`src/rtl/pc_stack_unit.sv`:
```
// pc_stack_unit: program-counter stage with a small LIFO return-address stack.
// Each cycle it picks the next address: return, call, jump or increment, in that order of priority.
// Calls and returns that the stack cannot honour fall back to a plain increment and raise a one-cycle flag.
module pc_stack_unit #(
    parameter int WIDTH = 4,
    parameter int DEPTH = 4
) (
    input  logic             clk,
    input  logic             reset,
    input  logic             stall,
    input  logic             jump,
    input  logic             call,
    input  logic             ret,
    input  logic [WIDTH-1:0] target,
    output logic [WIDTH-1:0] pc,
    output logic             stack_full,
    output logic             stack_empty,
    output logic             overflow,
    output logic             underflow
);

    localparam int SP_W = $clog2(DEPTH + 1);
    localparam logic [SP_W-1:0] SP_MAX = SP_W'(DEPTH);
    localparam logic [SP_W-1:0] SP_ONE = SP_W'(1);

    logic [SP_W-1:0]  sp;
    logic [WIDTH-1:0] stack [DEPTH];

    logic [WIDTH-1:0] pc_inc;
    logic [WIDTH-1:0] pop_data;
    logic [WIDTH-1:0] pc_next;
    logic [SP_W-1:0]  sp_next;
    logic [SP_W-1:0]  sp_top;

    logic do_ret;
    logic do_call;
    logic do_jump;
    logic do_pop;
    logic do_push;
    logic reject_ret;
    logic reject_call;

    // Flags are decoded straight from the registered stack pointer.
    assign stack_full  = (sp == SP_MAX);
    assign stack_empty = (sp == '0);

    // Return address is the address after the call; wraps naturally at all-ones.
    assign pc_inc = pc + WIDTH'(1);
    assign sp_top = sp - SP_ONE;

    // Resolve the request priority: ret > call > jump > increment, all gated by stall.
    always_comb begin
        do_ret      = !stall && ret;
        do_call     = !stall && !ret && call;
        do_jump     = !stall && !ret && !call && jump;
        do_pop      = do_ret && !stack_empty;
        reject_ret  = do_ret && stack_empty;
        do_push     = do_call && !stack_full;
        reject_call = do_call && stack_full;
    end

    // Read the top-of-stack entry; only entries below sp are ever selected.
    always_comb begin
        pop_data = '0;
        for (int i = 0; i < DEPTH; i++) begin
            if (sp_top == SP_W'(i)) begin
                pop_data = stack[i];
            end
        end
    end

    // Next pc and stack pointer; rejected calls/returns behave like an increment.
    always_comb begin
        pc_next = pc_inc;
        sp_next = sp;
        if (stall) begin
            pc_next = pc;
        end else if (do_pop) begin
            pc_next = pop_data;
            sp_next = sp - SP_ONE;
        end else if (do_push) begin
            pc_next = target;
            sp_next = sp + SP_ONE;
        end else if (do_jump) begin
            pc_next = target;
        end
    end

    // Register pc, stack pointer and the one-cycle rejection pulses.
    always_ff @(posedge clk or negedge reset) begin
        if (!reset) begin
            pc        <= '0;
            sp        <= '0;
            overflow  <= 1'b0;
            underflow <= 1'b0;
        end else begin
            pc        <= pc_next;
            sp        <= sp_next;
            overflow  <= reject_call;
            underflow <= reject_ret;
        end
    end

    // Push the return address into the slot at sp; popped entries are left intact.
    always_ff @(posedge clk or negedge reset) begin
        if (!reset) begin
            for (int i = 0; i < DEPTH; i++) begin
                stack[i] <= '0;
            end
        end else if (do_push) begin
            for (int i = 0; i < DEPTH; i++) begin
                if (sp == SP_W'(i)) begin
                    stack[i] <= pc_inc;
                end
            end
        end
    end

endmodule

```
`config.mk`:
```
export PLATFORM = asap7
export DESIGN_NAME = pc_stack_unit
export DESIGN_NICKNAME = d
export VERILOG_FILES = /design/src/rtl/pc_stack_unit.sv
export SDC_FILE = /design/constraint.sdc
export NUM_CORES = 1
export LEC_CHECK = 0
export ABC_AREA = 1
export BUFFER_PORTS_ARGS = -buffer_cell BUFx2_ASAP7_75t_R
export CAP_MARGIN = 20
export CELL_PAD_IN_SITES_DETAIL_PLACEMENT = 0
export CELL_PAD_IN_SITES_GLOBAL_PLACEMENT = 1
export CORE_MARGIN = 1
export CORE_UTILIZATION = 53
export CORNER = BC
export CTS_BUF_LIST = BUFx4_ASAP7_75t_R BUFx8_ASAP7_75t_R
export DETAILED_ROUTE_END_ITERATION = 12
export GPL_TIMING_DRIVEN = 0
export PLACE_DENSITY_LB_ADDON = 0.05
export SLEW_MARGIN = 30
export SYNTH_ARGS = -nofsm -noshare
export SYNTH_HDL_FRONTEND = slang
export SYNTH_SLANG_ARGS = --single-unit
```
`constraint.sdc`:
```
# times in ps, capacitances in fF
create_clock -name clk -period 280 [get_ports clk]
set_input_delay 56 -clock clk [delete_from_list [all_inputs] [get_ports clk]]
set_output_delay 56 -clock clk [all_outputs]
set_load 1 [all_outputs]
```
==> results of run 1 <==
[state kept, by name, indices dropped and copies added, names as in the netlist]
signal,flops
pc,4
underflow,1
sp,3
stack,16
overflow,1
[routing by layer]
layer,track usage,wire (um),vias to the layer above
M5,0.0314,19,0
M6,0,0,0
M1,-,-,627
M4,0.0129,22,17
M3,0.147,211,54
M7,0,0,-
M2,0.162,157,884
[layout make-up]
cell class,instances,share of cell area
Timing Repair Buffer,16,0.0409
Buffer,6,0.0256
Tap cell,48,0.0491
Clock buffer,3,0.0107
Sequential cell,25,0.332
Clock inverter,1,0.00205
Inverter,25,0.0399
Multi-Input combinational cell,122,0.461
Tie cell,25,0.0384
[cell usage in the layout, fill, tap and decap left out, drive strengths merged, types with 2 or more instances in the layout]
cell,count
NOR2,29
BUF,25
OA21,2
TIEHI,25
XOR2,4
NAND3,3
INV,26
OAI21,18
AO21,17
AND2,4
NOR3,11
AOI21,8
DFFASRHQN,25
NAND2,23
[power breakdown]
group	internal, uW	total [uW]	switching, uW
clock	27.1	69.1	42.0
combinational	190	455	265
sequential	218	267	48.6
[cell families after synthesis]
group                  synth area share
AND/OR/NAND/NOR                   0.310
XOR/XNOR                         0.0327
flip-flops                        0.386
other                           0.00178
AO/OA/AOI/OAI                     0.193
buffers and inverters            0.0761
[how the worst max path moves through the flow]
stage / from / endpoint / slack (ps) / cells past startpoint
after floorplan: stall / sp[0] / 80 / 7
after detailed placement: stall / sp[0] / 66 / 7
after global placement: stall / sp[0] / 66 / 7
after CTS: sp[1] / stack_full / 53 / 4
final: sp[1] / stack_full / 52 / 4
after global routing: sp[0] / stack_empty / 46 / 4
[per-stage QoR]
step,instance area (um^2),cells
2_1_floorplan,25.6,203
3_3_place_gp,28.1,267
3_5_place_dp,28.1,267
4_1_cts,28.5,271
5_1_grt,28.5,271
6_report,28.5,271
==> results.py, run 1 <==
metrics = {
    "finish": {
        "area.sequential_um2": 9.48,
        "multi_input_area_um2": 13.1,
        "finish.utilization": 0.652,
        "areaGrowthSynthToFinish_pct": 16.2,
        "nNetsFinal": 234,
        "num_antenna_cells": 0,
        "layout-drive-gt1-share": 0.197,
        "fillCellCount": 253,
    },
    "setup_path": {
        "cp-end-kind": "primary output",
        "r2r-start": "sp[0]",
        "crit_chain": "BUFx12f > NAND2x2 > NOR2x1 > BUFx2",
        "crit_required_ps": 224,
        "rrSetupSlack_ps": 77,
        "path_buf_inv": 2,
        "critPathSlowestCell": "DFFASRHQNx1",
        "cpPeakStageDelay_ps": 53,
        "criticalPathCategory": "reg -> out",
        "r2r_end": "sp[0]",
        "critical_path_arrival_ps": 172,
        "worst_r2r_path_depth": 7,
        "worst-path-max-fanout": 10,
        "path_delay_family": "flip-flops",
        "cp-start-kind": "flop",
    },
    "hold_path": {
        "min_path_type": "in -> async",
    },
    "synth": {
        "synth_commonest_cells": "NOR2x1, DFFASRHQNx1, INVx1, NAND2x1, OAI21x1",
        "syn-cell-area_um2": 24.5,
        "syn_inst": 179,
        "synthArstFlopShare": 1.00,
        "ys_types": 23,
        "ys_ff_latch": 25,
        "synthFlopType": "DFFASRHQNx1",
        "seq_area_frac_synth": 0.386,
        "synth.largest_area_cell": "DFFASRHQNx1",
        "synth_most_common_cell": "NOR2x1",
        "synth.avg_cell_area_um2": 0.137,
        "yosys-top-cells-area": "DFFASRHQNx1, NOR2x1, OAI21x1, NOR3x1, NAND2x1",
        "ys_warn_count": 1,
        "yosys.area.top_type_share": 0.386,
    },
    "grt": {
        "grt_use_total": 0.0726,
        "grt_max_degree": 26,
        "grt_overflow_total": 0,
        "grt_pass1_wl_um": 706,
        "grt_pass1_vias": 1606,
    },
    "timing": {
        "whs_ps": 24.0,
        "fin_crit_ps": 228,
        "rsz0062_at_grt": "no",
        "finalSetupTns_ps": 0,
        "max_freq_ghz": 4.38,
        "hold_viol_final": 0,
        "setup_viol": 0,
        "relSlewSlack": 0.732,
        "fin_skew_ps": 2.12,
        "drv_slew": 0,
        "worst_slack_ps": 51.8,
        "tightest_slew_ps": 85.9,
        "fin_crit_sh": 0.815,
    },
    "floorplanning": {
        "row_count": 24,
        "coreArea_um2": 43.7,
        "ios": 18,
        "die_area_um2": 77.5,
        "initial_core_util": 0.561,
        "die_w_um": 8.80,
        "dieHeight_um": 8.80,
    },
    "outcome": {
        "status": "finished, final reports clean",
    },
    "route": {
        "postRouteAntennaNets": 0,
        "wl_per_cell_um": 1.51,
        "viasPerCell": 5.84,
        "route.detailed.drc": 0,
        "num_vias": 1582,
        "drtIter0Drc": 36,
        "drtPass1Iterations": 2,
        "wl_um": 410,
    },
    "power": {
        "p_leak_uw": 0.0135,
        "powerDensity_nw_per_um2": 27700,
        "totalPowerFinal_uw": 791,
        "vdd_drop_max_mv": 4.56,
    },
    "placement": {
        "place_hpwl_um": 336,
        "place_congestion": 0.514,
        "detailedPlace.worstSlack_ps": 66.0,
        "io_buffers": 16,
    },
    "clock_network": {
        "clk_latency_ps": 41,
        "clock_sinks": 25,
        "cts_hold_buf": 0,
        "cts_buffers": 3,
        "cts_tree": "built",
        "cts_root_buf": "BUFx4",
        "h-tree-depth": 1,
        "postCtsSetupRepairBufs": 0,
        "ctsResizeCount": 0,
        "clk_pin_slew_ps": 20,
        "ctsLongestPathBuffers": 2,
    },
    "flow_run": {
        "cap_violations": 0,
    },
}
No activity file was read; power rests on OpenSTA's default activity.
==> inputs of run 2 (changes only) <==
Settings changed: CORE_UTILIZATION 53 to 44.
Clock period 280 ps to 200 ps, I/O delays scaled along.
==> run 2 against run 1 <==
Net effect:
- clock-buffer cell count did not move
- register-to-register slack lost 69 ps
- final cell count rose by 4.1%
- sequential power up 38%
- total power increased by 44%
- sequential share of layout area decreased by 0.83 points
- die area increased by 16%
- largest power group unchanged
==> results.py, run 2 (synthesis results as in run 1) <==
metrics = {
    "outcome": {
        "status": "finished, final reports clean",
    },
    "floorplanning": {
        "die_w_um": 9.47,
        "die_area_um2": 89.6,
        "dieHeight_um": 9.47,
        "coreArea_um2": 53.9,
        "ios": 18,
        "row_count": 27,
        "initial_core_util": 0.455,
    },
    "timing": {
        "whs_ps": 8.40,
        "drv_slew": 0,
        "fin_skew_ps": 2.82,
        "max_freq_ghz": 5.17,
        "setup_viol": 0,
        "tightest_slew_ps": 80.0,
        "fin_crit_ps": 193,
        "relSlewSlack": 0.750,
        "fin_crit_sh": 0.966,
        "rsz0062_at_grt": "no",
        "hold_viol_final": 0,
    },
    "finish": {
        "num_antenna_cells": 0,
        "areaGrowthSynthToFinish_pct": 19.2,
        "design_area_um2": 29.2,
        "final_cells": 282,
        "layout_commonest_cell": "NOR2x1",
        "most-common-layout-cells": "NOR2x1, DFFASRHQNx1, TIEHIx1, INVx1, NAND2x1",
        "fillCellCount": 327,
        "reg_top3": "stack (16), pc (4), sp (3)",
        "layout-drive-gt1-share": 0.224,
        "nNetsFinal": 239,
        "largest_register_ffs": 16,
        "largest_register": "stack",
    },
    "setup_path": {
        "criticalPathCategory": "reg -> out",
        "r2r_end": "stack[10]",
        "cp-start-kind": "flop",
        "worst_r2r_path_depth": 7,
        "r2r-start": "sp[2]",
        "crit_chain": "BUFx12 > NAND2x2 > NOR2x2 > BUFx2",
        "cpPeakStageDelay_ps": 49,
        "cp-end-kind": "primary output",
        "critPathSlowestCell": "DFFASRHQNx1",
        "worst-path-max-fanout": 6,
        "rrSetupSlack_ps": 8,
        "critical_path_arrival_ps": 153,
        "crit_required_ps": 160,
    },
    "route": {
        "dr_wl_m4_um": 23,
        "viasPerCell": 5.69,
        "drtPass1Iterations": 3,
        "drtIter0Drc": 11,
        "m2_length_um": 171,
        "route.detailed.drc": 0,
        "wl_per_cell_um": 1.55,
        "wl_m3_um": 227,
        "postRouteAntennaNets": 0,
        "wl_um": 438,
        "num_vias": 1604,
    },
    "power": {
        "pwr-share-seq": 0.323,
        "combPwrFrac": 0.591,
        "powerDensity_nw_per_um2": 39100,
        "vdd_drop_max_mv": 6.16,
        "pwr-share-clk": 0.086,
        "p_switching_uw": 509,
        "internal-power_uw": 634,
        "p_sw_frac": 0.445,
        "p_leak_uw": 0.0141,
        "totalPowerFinal_uw": 1140,
    },
    "placement": {
        "post_dp_cell_area_um2": 28.3,
        "io_buffers": 16,
        "placed_cells": 273,
        "place_congestion": 0.535,
        "place_hpwl_um": 348,
    },
    "clock_network": {
        "clk_latency_ps": 41,
        "clk_pin_slew_ps": 21,
        "ctsLongestPathBuffers": 2,
        "cts_buffers": 3,
        "cts_root_buf": "BUFx4",
        "clock_sinks": 25,
        "cts_tree": "built",
        "cts_hold_buf": 0,
        "h-tree-depth": 1,
    },
    "flow_run": {
        "cap_violations": 0,
    },
    "grt": {
        "grt_pass1_wl_um": 739,
        "grt_max_degree": 26,
        "grt_pass1_vias": 1628,
        "grt_use_total": 0.0654,
        "grt_overflow_total": 0,
    },
    "hold_path": {
        "min_path_type": "in -> async",
    },
}
==> run 2: final cells by class <==
class	instances	area [um^2]	area share
tie cells	25	1.09	0.0374
repair buffers	21	1.60	0.0549
inverters	25	1.14	0.0389
well taps	54	1.57	0.0539
clock buffers	3	0.306	0.0105
clock inverters	1	0.0583	0.00200
multi-input cells	122	13.3	0.453
plain buffers	6	0.729	0.0249
flip-flops and latches	25	9.48	0.324
==> run 2: metrics by stage <==
stage	util	setup slack, ps	setup TNS [ps]
3_3_place_gp	0.525	-1.18	-1.18
2_1_floorplan	-	13.3	0
5_1_grt	0.542	0.0491	0
3_5_place_dp	0.525	-1.01	-1.01
6_report	0.542	6.72	0
4_1_cts	0.535	0.970	0
==> run 2: power groups by stage <==
stage | Clock (uW) | Sequential, uW | Combinational, uW
after floorplan | 0 | 373 | 560
final | 97.9 | 369 | 675
after global routing | 103 | 375 | 708
after detailed placement | 0 | 381 | 641
after CTS | 100 | 374 | 655
after global placement | 0 | 378 | 638
==> run 2: worst max-delay path, delay by kind of cell, from the launching register on <==
family	cells	cell delay (ps)
simple gates	2	21
buf+inv	2	40
flops	1	49
==> run 2: layer usage <==
layer,GRT usage,vias to the layer above,part of all wire
M2,0.147,902,0.39
M5,0.0213,0,0.032
M7,0,-,0
M6,0,0,0
M4,0.0130,14,0.053
M3,0.136,51,0.52
M1,-,637,-
==> run 2: worst max-delay path by stage <==
| stage | start | endpoint | slack (ps) | cells after the start |
|---|---|---|---|---|
| 6_report | sp[1] | stack_full | 7 | 4 |
| 3_3_place_gp | sp[0] | sp[0] | -1 | 7 |
| 5_1_grt | sp[2] | stack[10] | 0.05 | 7 |
| 2_1_floorplan | sp[0] | sp[0] | 13 | 7 |
| 3_5_place_dp | sp[0] | sp[0] | -1 | 7 |
| 4_1_cts | sp[2] | stack_full | 1 | 3 |
==> run 2: what timing repair did <==
| item | 4_1_cts | 5_1_grt |
|---|---|---|
| gates resized for setup | 0 | 4 |
| setup endpoints to repair | 3 | 8 |
| setup buffers | 2 | 3 |
| cloned | 0 | 0 |
| pin swaps | 2 | 0 |
==> inputs of run 3 (changes only) <==
Settings changed: CORE_UTILIZATION 44 to 49.
Clock period 200 ps to 190 ps, I/O delays scaled along.
==> run 3 against run 2 <==
Net effect:
- via count rose by 1.0%
- worst hold slack got worse by 2.4 ps
- non-clock buffer count rose by 6
- critical path depth did not move
- flip-flop and latch count did not move
- global-route usage rose by 0.47 points
- clock skew fell by 0.34 ps
- core utilization rose by 8.5 points
- design area rose by 1.6%
- clock power rose by 9%
- wire length fell by 4.3%
- critical path type unchanged
- sequential power rose by 6.2%
==> results.py, run 3 (synthesis results as in run 1) <==
metrics = {
    "outcome": {
        "status": "finished, final reports clean",
    },
    "setup_path": {
        "worst-path-max-fanout": 7,
        "cpPeakStageDelay_ps": 48,
        "crit_required_ps": 152,
        "r2r_end": "pc[3]",
        "rrSetupSlack_ps": 5,
        "worst_r2r_path_depth": 8,
        "cp-end-kind": "primary output",
        "r2r-start": "sp[1]",
        "crit_chain": "BUFx12 > NAND2x2 > NOR2x1 > BUFx3",
        "path_buf_inv": 2,
        "cp-start-kind": "flop",
        "critPathSlowestCell": "DFFASRHQNx1",
        "critical_path_arrival_ps": 149,
        "path_delay_family": "flip-flops",
        "criticalPathCategory": "reg -> out",
    },
    "finish": {
        "layout-drive-gt1-share": 0.248,
        "num_antenna_cells": 0,
        "most-common-layout-cells": "NOR2x1, DFFASRHQNx1, TIEHIx1, INVx1, NAND2x1",
        "largest_register": "stack",
        "layout_commonest_cell": "NOR2x1",
        "finish.utilization": 0.627,
        "largest_register_ffs": 16,
        "reg_top3": "stack (16), pc (4), sp (3)",
        "areaGrowthSynthToFinish_pct": 21.2,
        "nNetsFinal": 245,
    },
    "timing": {
        "drv_slew": 0,
        "hold_viol_final": 0,
        "fin_crit_ps": 187,
        "fin_skew_ps": 2.48,
        "rsz0062_at_grt": "yes",
        "worst_slack_ps": 2.54,
        "setup_viol": 0,
        "fin_crit_sh": 0.987,
        "max_freq_ghz": 5.33,
        "relSlewSlack": 0.747,
        "tightest_slew_ps": 80.9,
        "finalSetupTns_ps": 0,
    },
    "route": {
        "postRouteAntennaNets": 0,
        "wl_per_cell_um": 1.48,
        "drtIter0Drc": 9,
        "viasPerCell": 5.70,
        "num_vias": 1620,
        "drtPass1Iterations": 3,
        "route.detailed.drc": 0,
        "wl_um": 419,
    },
    "floorplanning": {
        "row_count": 25,
        "ios": 18,
        "die_area_um2": 82.3,
        "dieHeight_um": 9.07,
        "initial_core_util": 0.518,
        "coreArea_um2": 47.4,
        "die_w_um": 9.07,
    },
    "grt": {
        "grt_use_total": 0.0701,
        "grt_pass1_wl_um": 703,
        "grt_max_degree": 26,
        "grt_pass1_vias": 1591,
        "grt_overflow_total": 0,
    },
    "clock_network": {
        "cts_tree": "built",
        "clk_pin_slew_ps": 19,
        "cts_root_buf": "BUFx4",
        "ctsLongestPathBuffers": 2,
        "h-tree-depth": 1,
        "cts_buffers": 3,
        "clk_latency_ps": 40,
        "clock_sinks": 25,
    },
    "placement": {
        "detailedPlace.worstSlack_ps": -13.1,
        "io_buffers": 16,
        "place_congestion": 0.505,
        "place_hpwl_um": 338,
    },
    "power": {
        "vdd_drop_max_mv": 7.46,
        "p_leak_uw": 0.0147,
        "totalPowerFinal_uw": 1240,
        "powerDensity_nw_per_um2": 41900,
    },
    "flow_run": {
        "cap_violations": 0,
    },
    "hold_path": {
        "min_path_type": "in -> async",
    },
}
==> run 3: timing repair <==
item | in CTS | in global routing
hold buffers | 0 | 0
gates cloned | 0 | 0
resized for setup | 5 | 3
pin swaps | 2 | 2
setup endpoints to repair | 11 | 9
setup buffers | 6 | 5
==> run 3: per-layer routing <==
layer / routed length [um] / up-vias / GRT usage
M1: - / 649 / -
M2: 160 / 888 / 0.148
M4: 27 / 16 / 0.0217
M6: 0 / 0 / 0
M3: 217 / 67 / 0.147
M5: 14 / 0 / 0.0227
M7: 0 / - / 0
==> run 3: stage by stage <==
| step | hold slack [ps] | cell area [um^2] | instances |
|---|---|---|---|
| 6_report | 6.00 | 29.7 | 284 |
| 3_5_place_dp | 43.3 | 28.2 | 269 |
| 5_1_grt | 8.26 | 29.7 | 284 |
| 2_1_floorplan | 21.1 | 25.6 | 203 |
| 4_1_cts | 8.21 | 29.2 | 279 |
| 3_3_place_gp | 42.5 | 28.2 | 269 |
==> run 3: final cells by class <==
class	count	area [um^2]
fill	273	17.7
multi-input combinational	122	13.2
sequential	25	9.48
timing repair buffer	27	2.16
tap	50	1.46
inverter	25	1.17
tie	25	1.09
buffer	6	0.758
clock buffer	4	0.408
==> run 3: worst max-delay path by stage <==
stage               start     endpoint  slack, ps  cells past startpoint
floorplan           sp[0]        sp[0]          3                      7
global placement    sp[0]        sp[0]        -11                      7
detailed placement  sp[0]        sp[0]        -13                      7
CTS                 sp[0]  stack_empty         -2                      4
global route        sp[0]  stack_empty         -1                      4
finish              sp[1]   stack_full          3                      4
==> run 3: power by group <==
group	leakage, uW	switching (uW)	internal, uW	total, uW
Combinational	0.0114	408	337	745
Clock	0.000304	56.5	50.5	107
Sequential	0.00300	70.1	322	392
Total	0.0147	535	709	1240
==> run 3: worst reg2reg max path, stage by stage, from the launching register on <==
cell and delay, ps:
DFFASRHQNx1 48, BUFx12 24, NAND2x2 11, NOR2x1 11
BUFx3 16, OAI21x1 23, AND2x2 20, NOR2x1 9
OAI21x1 10
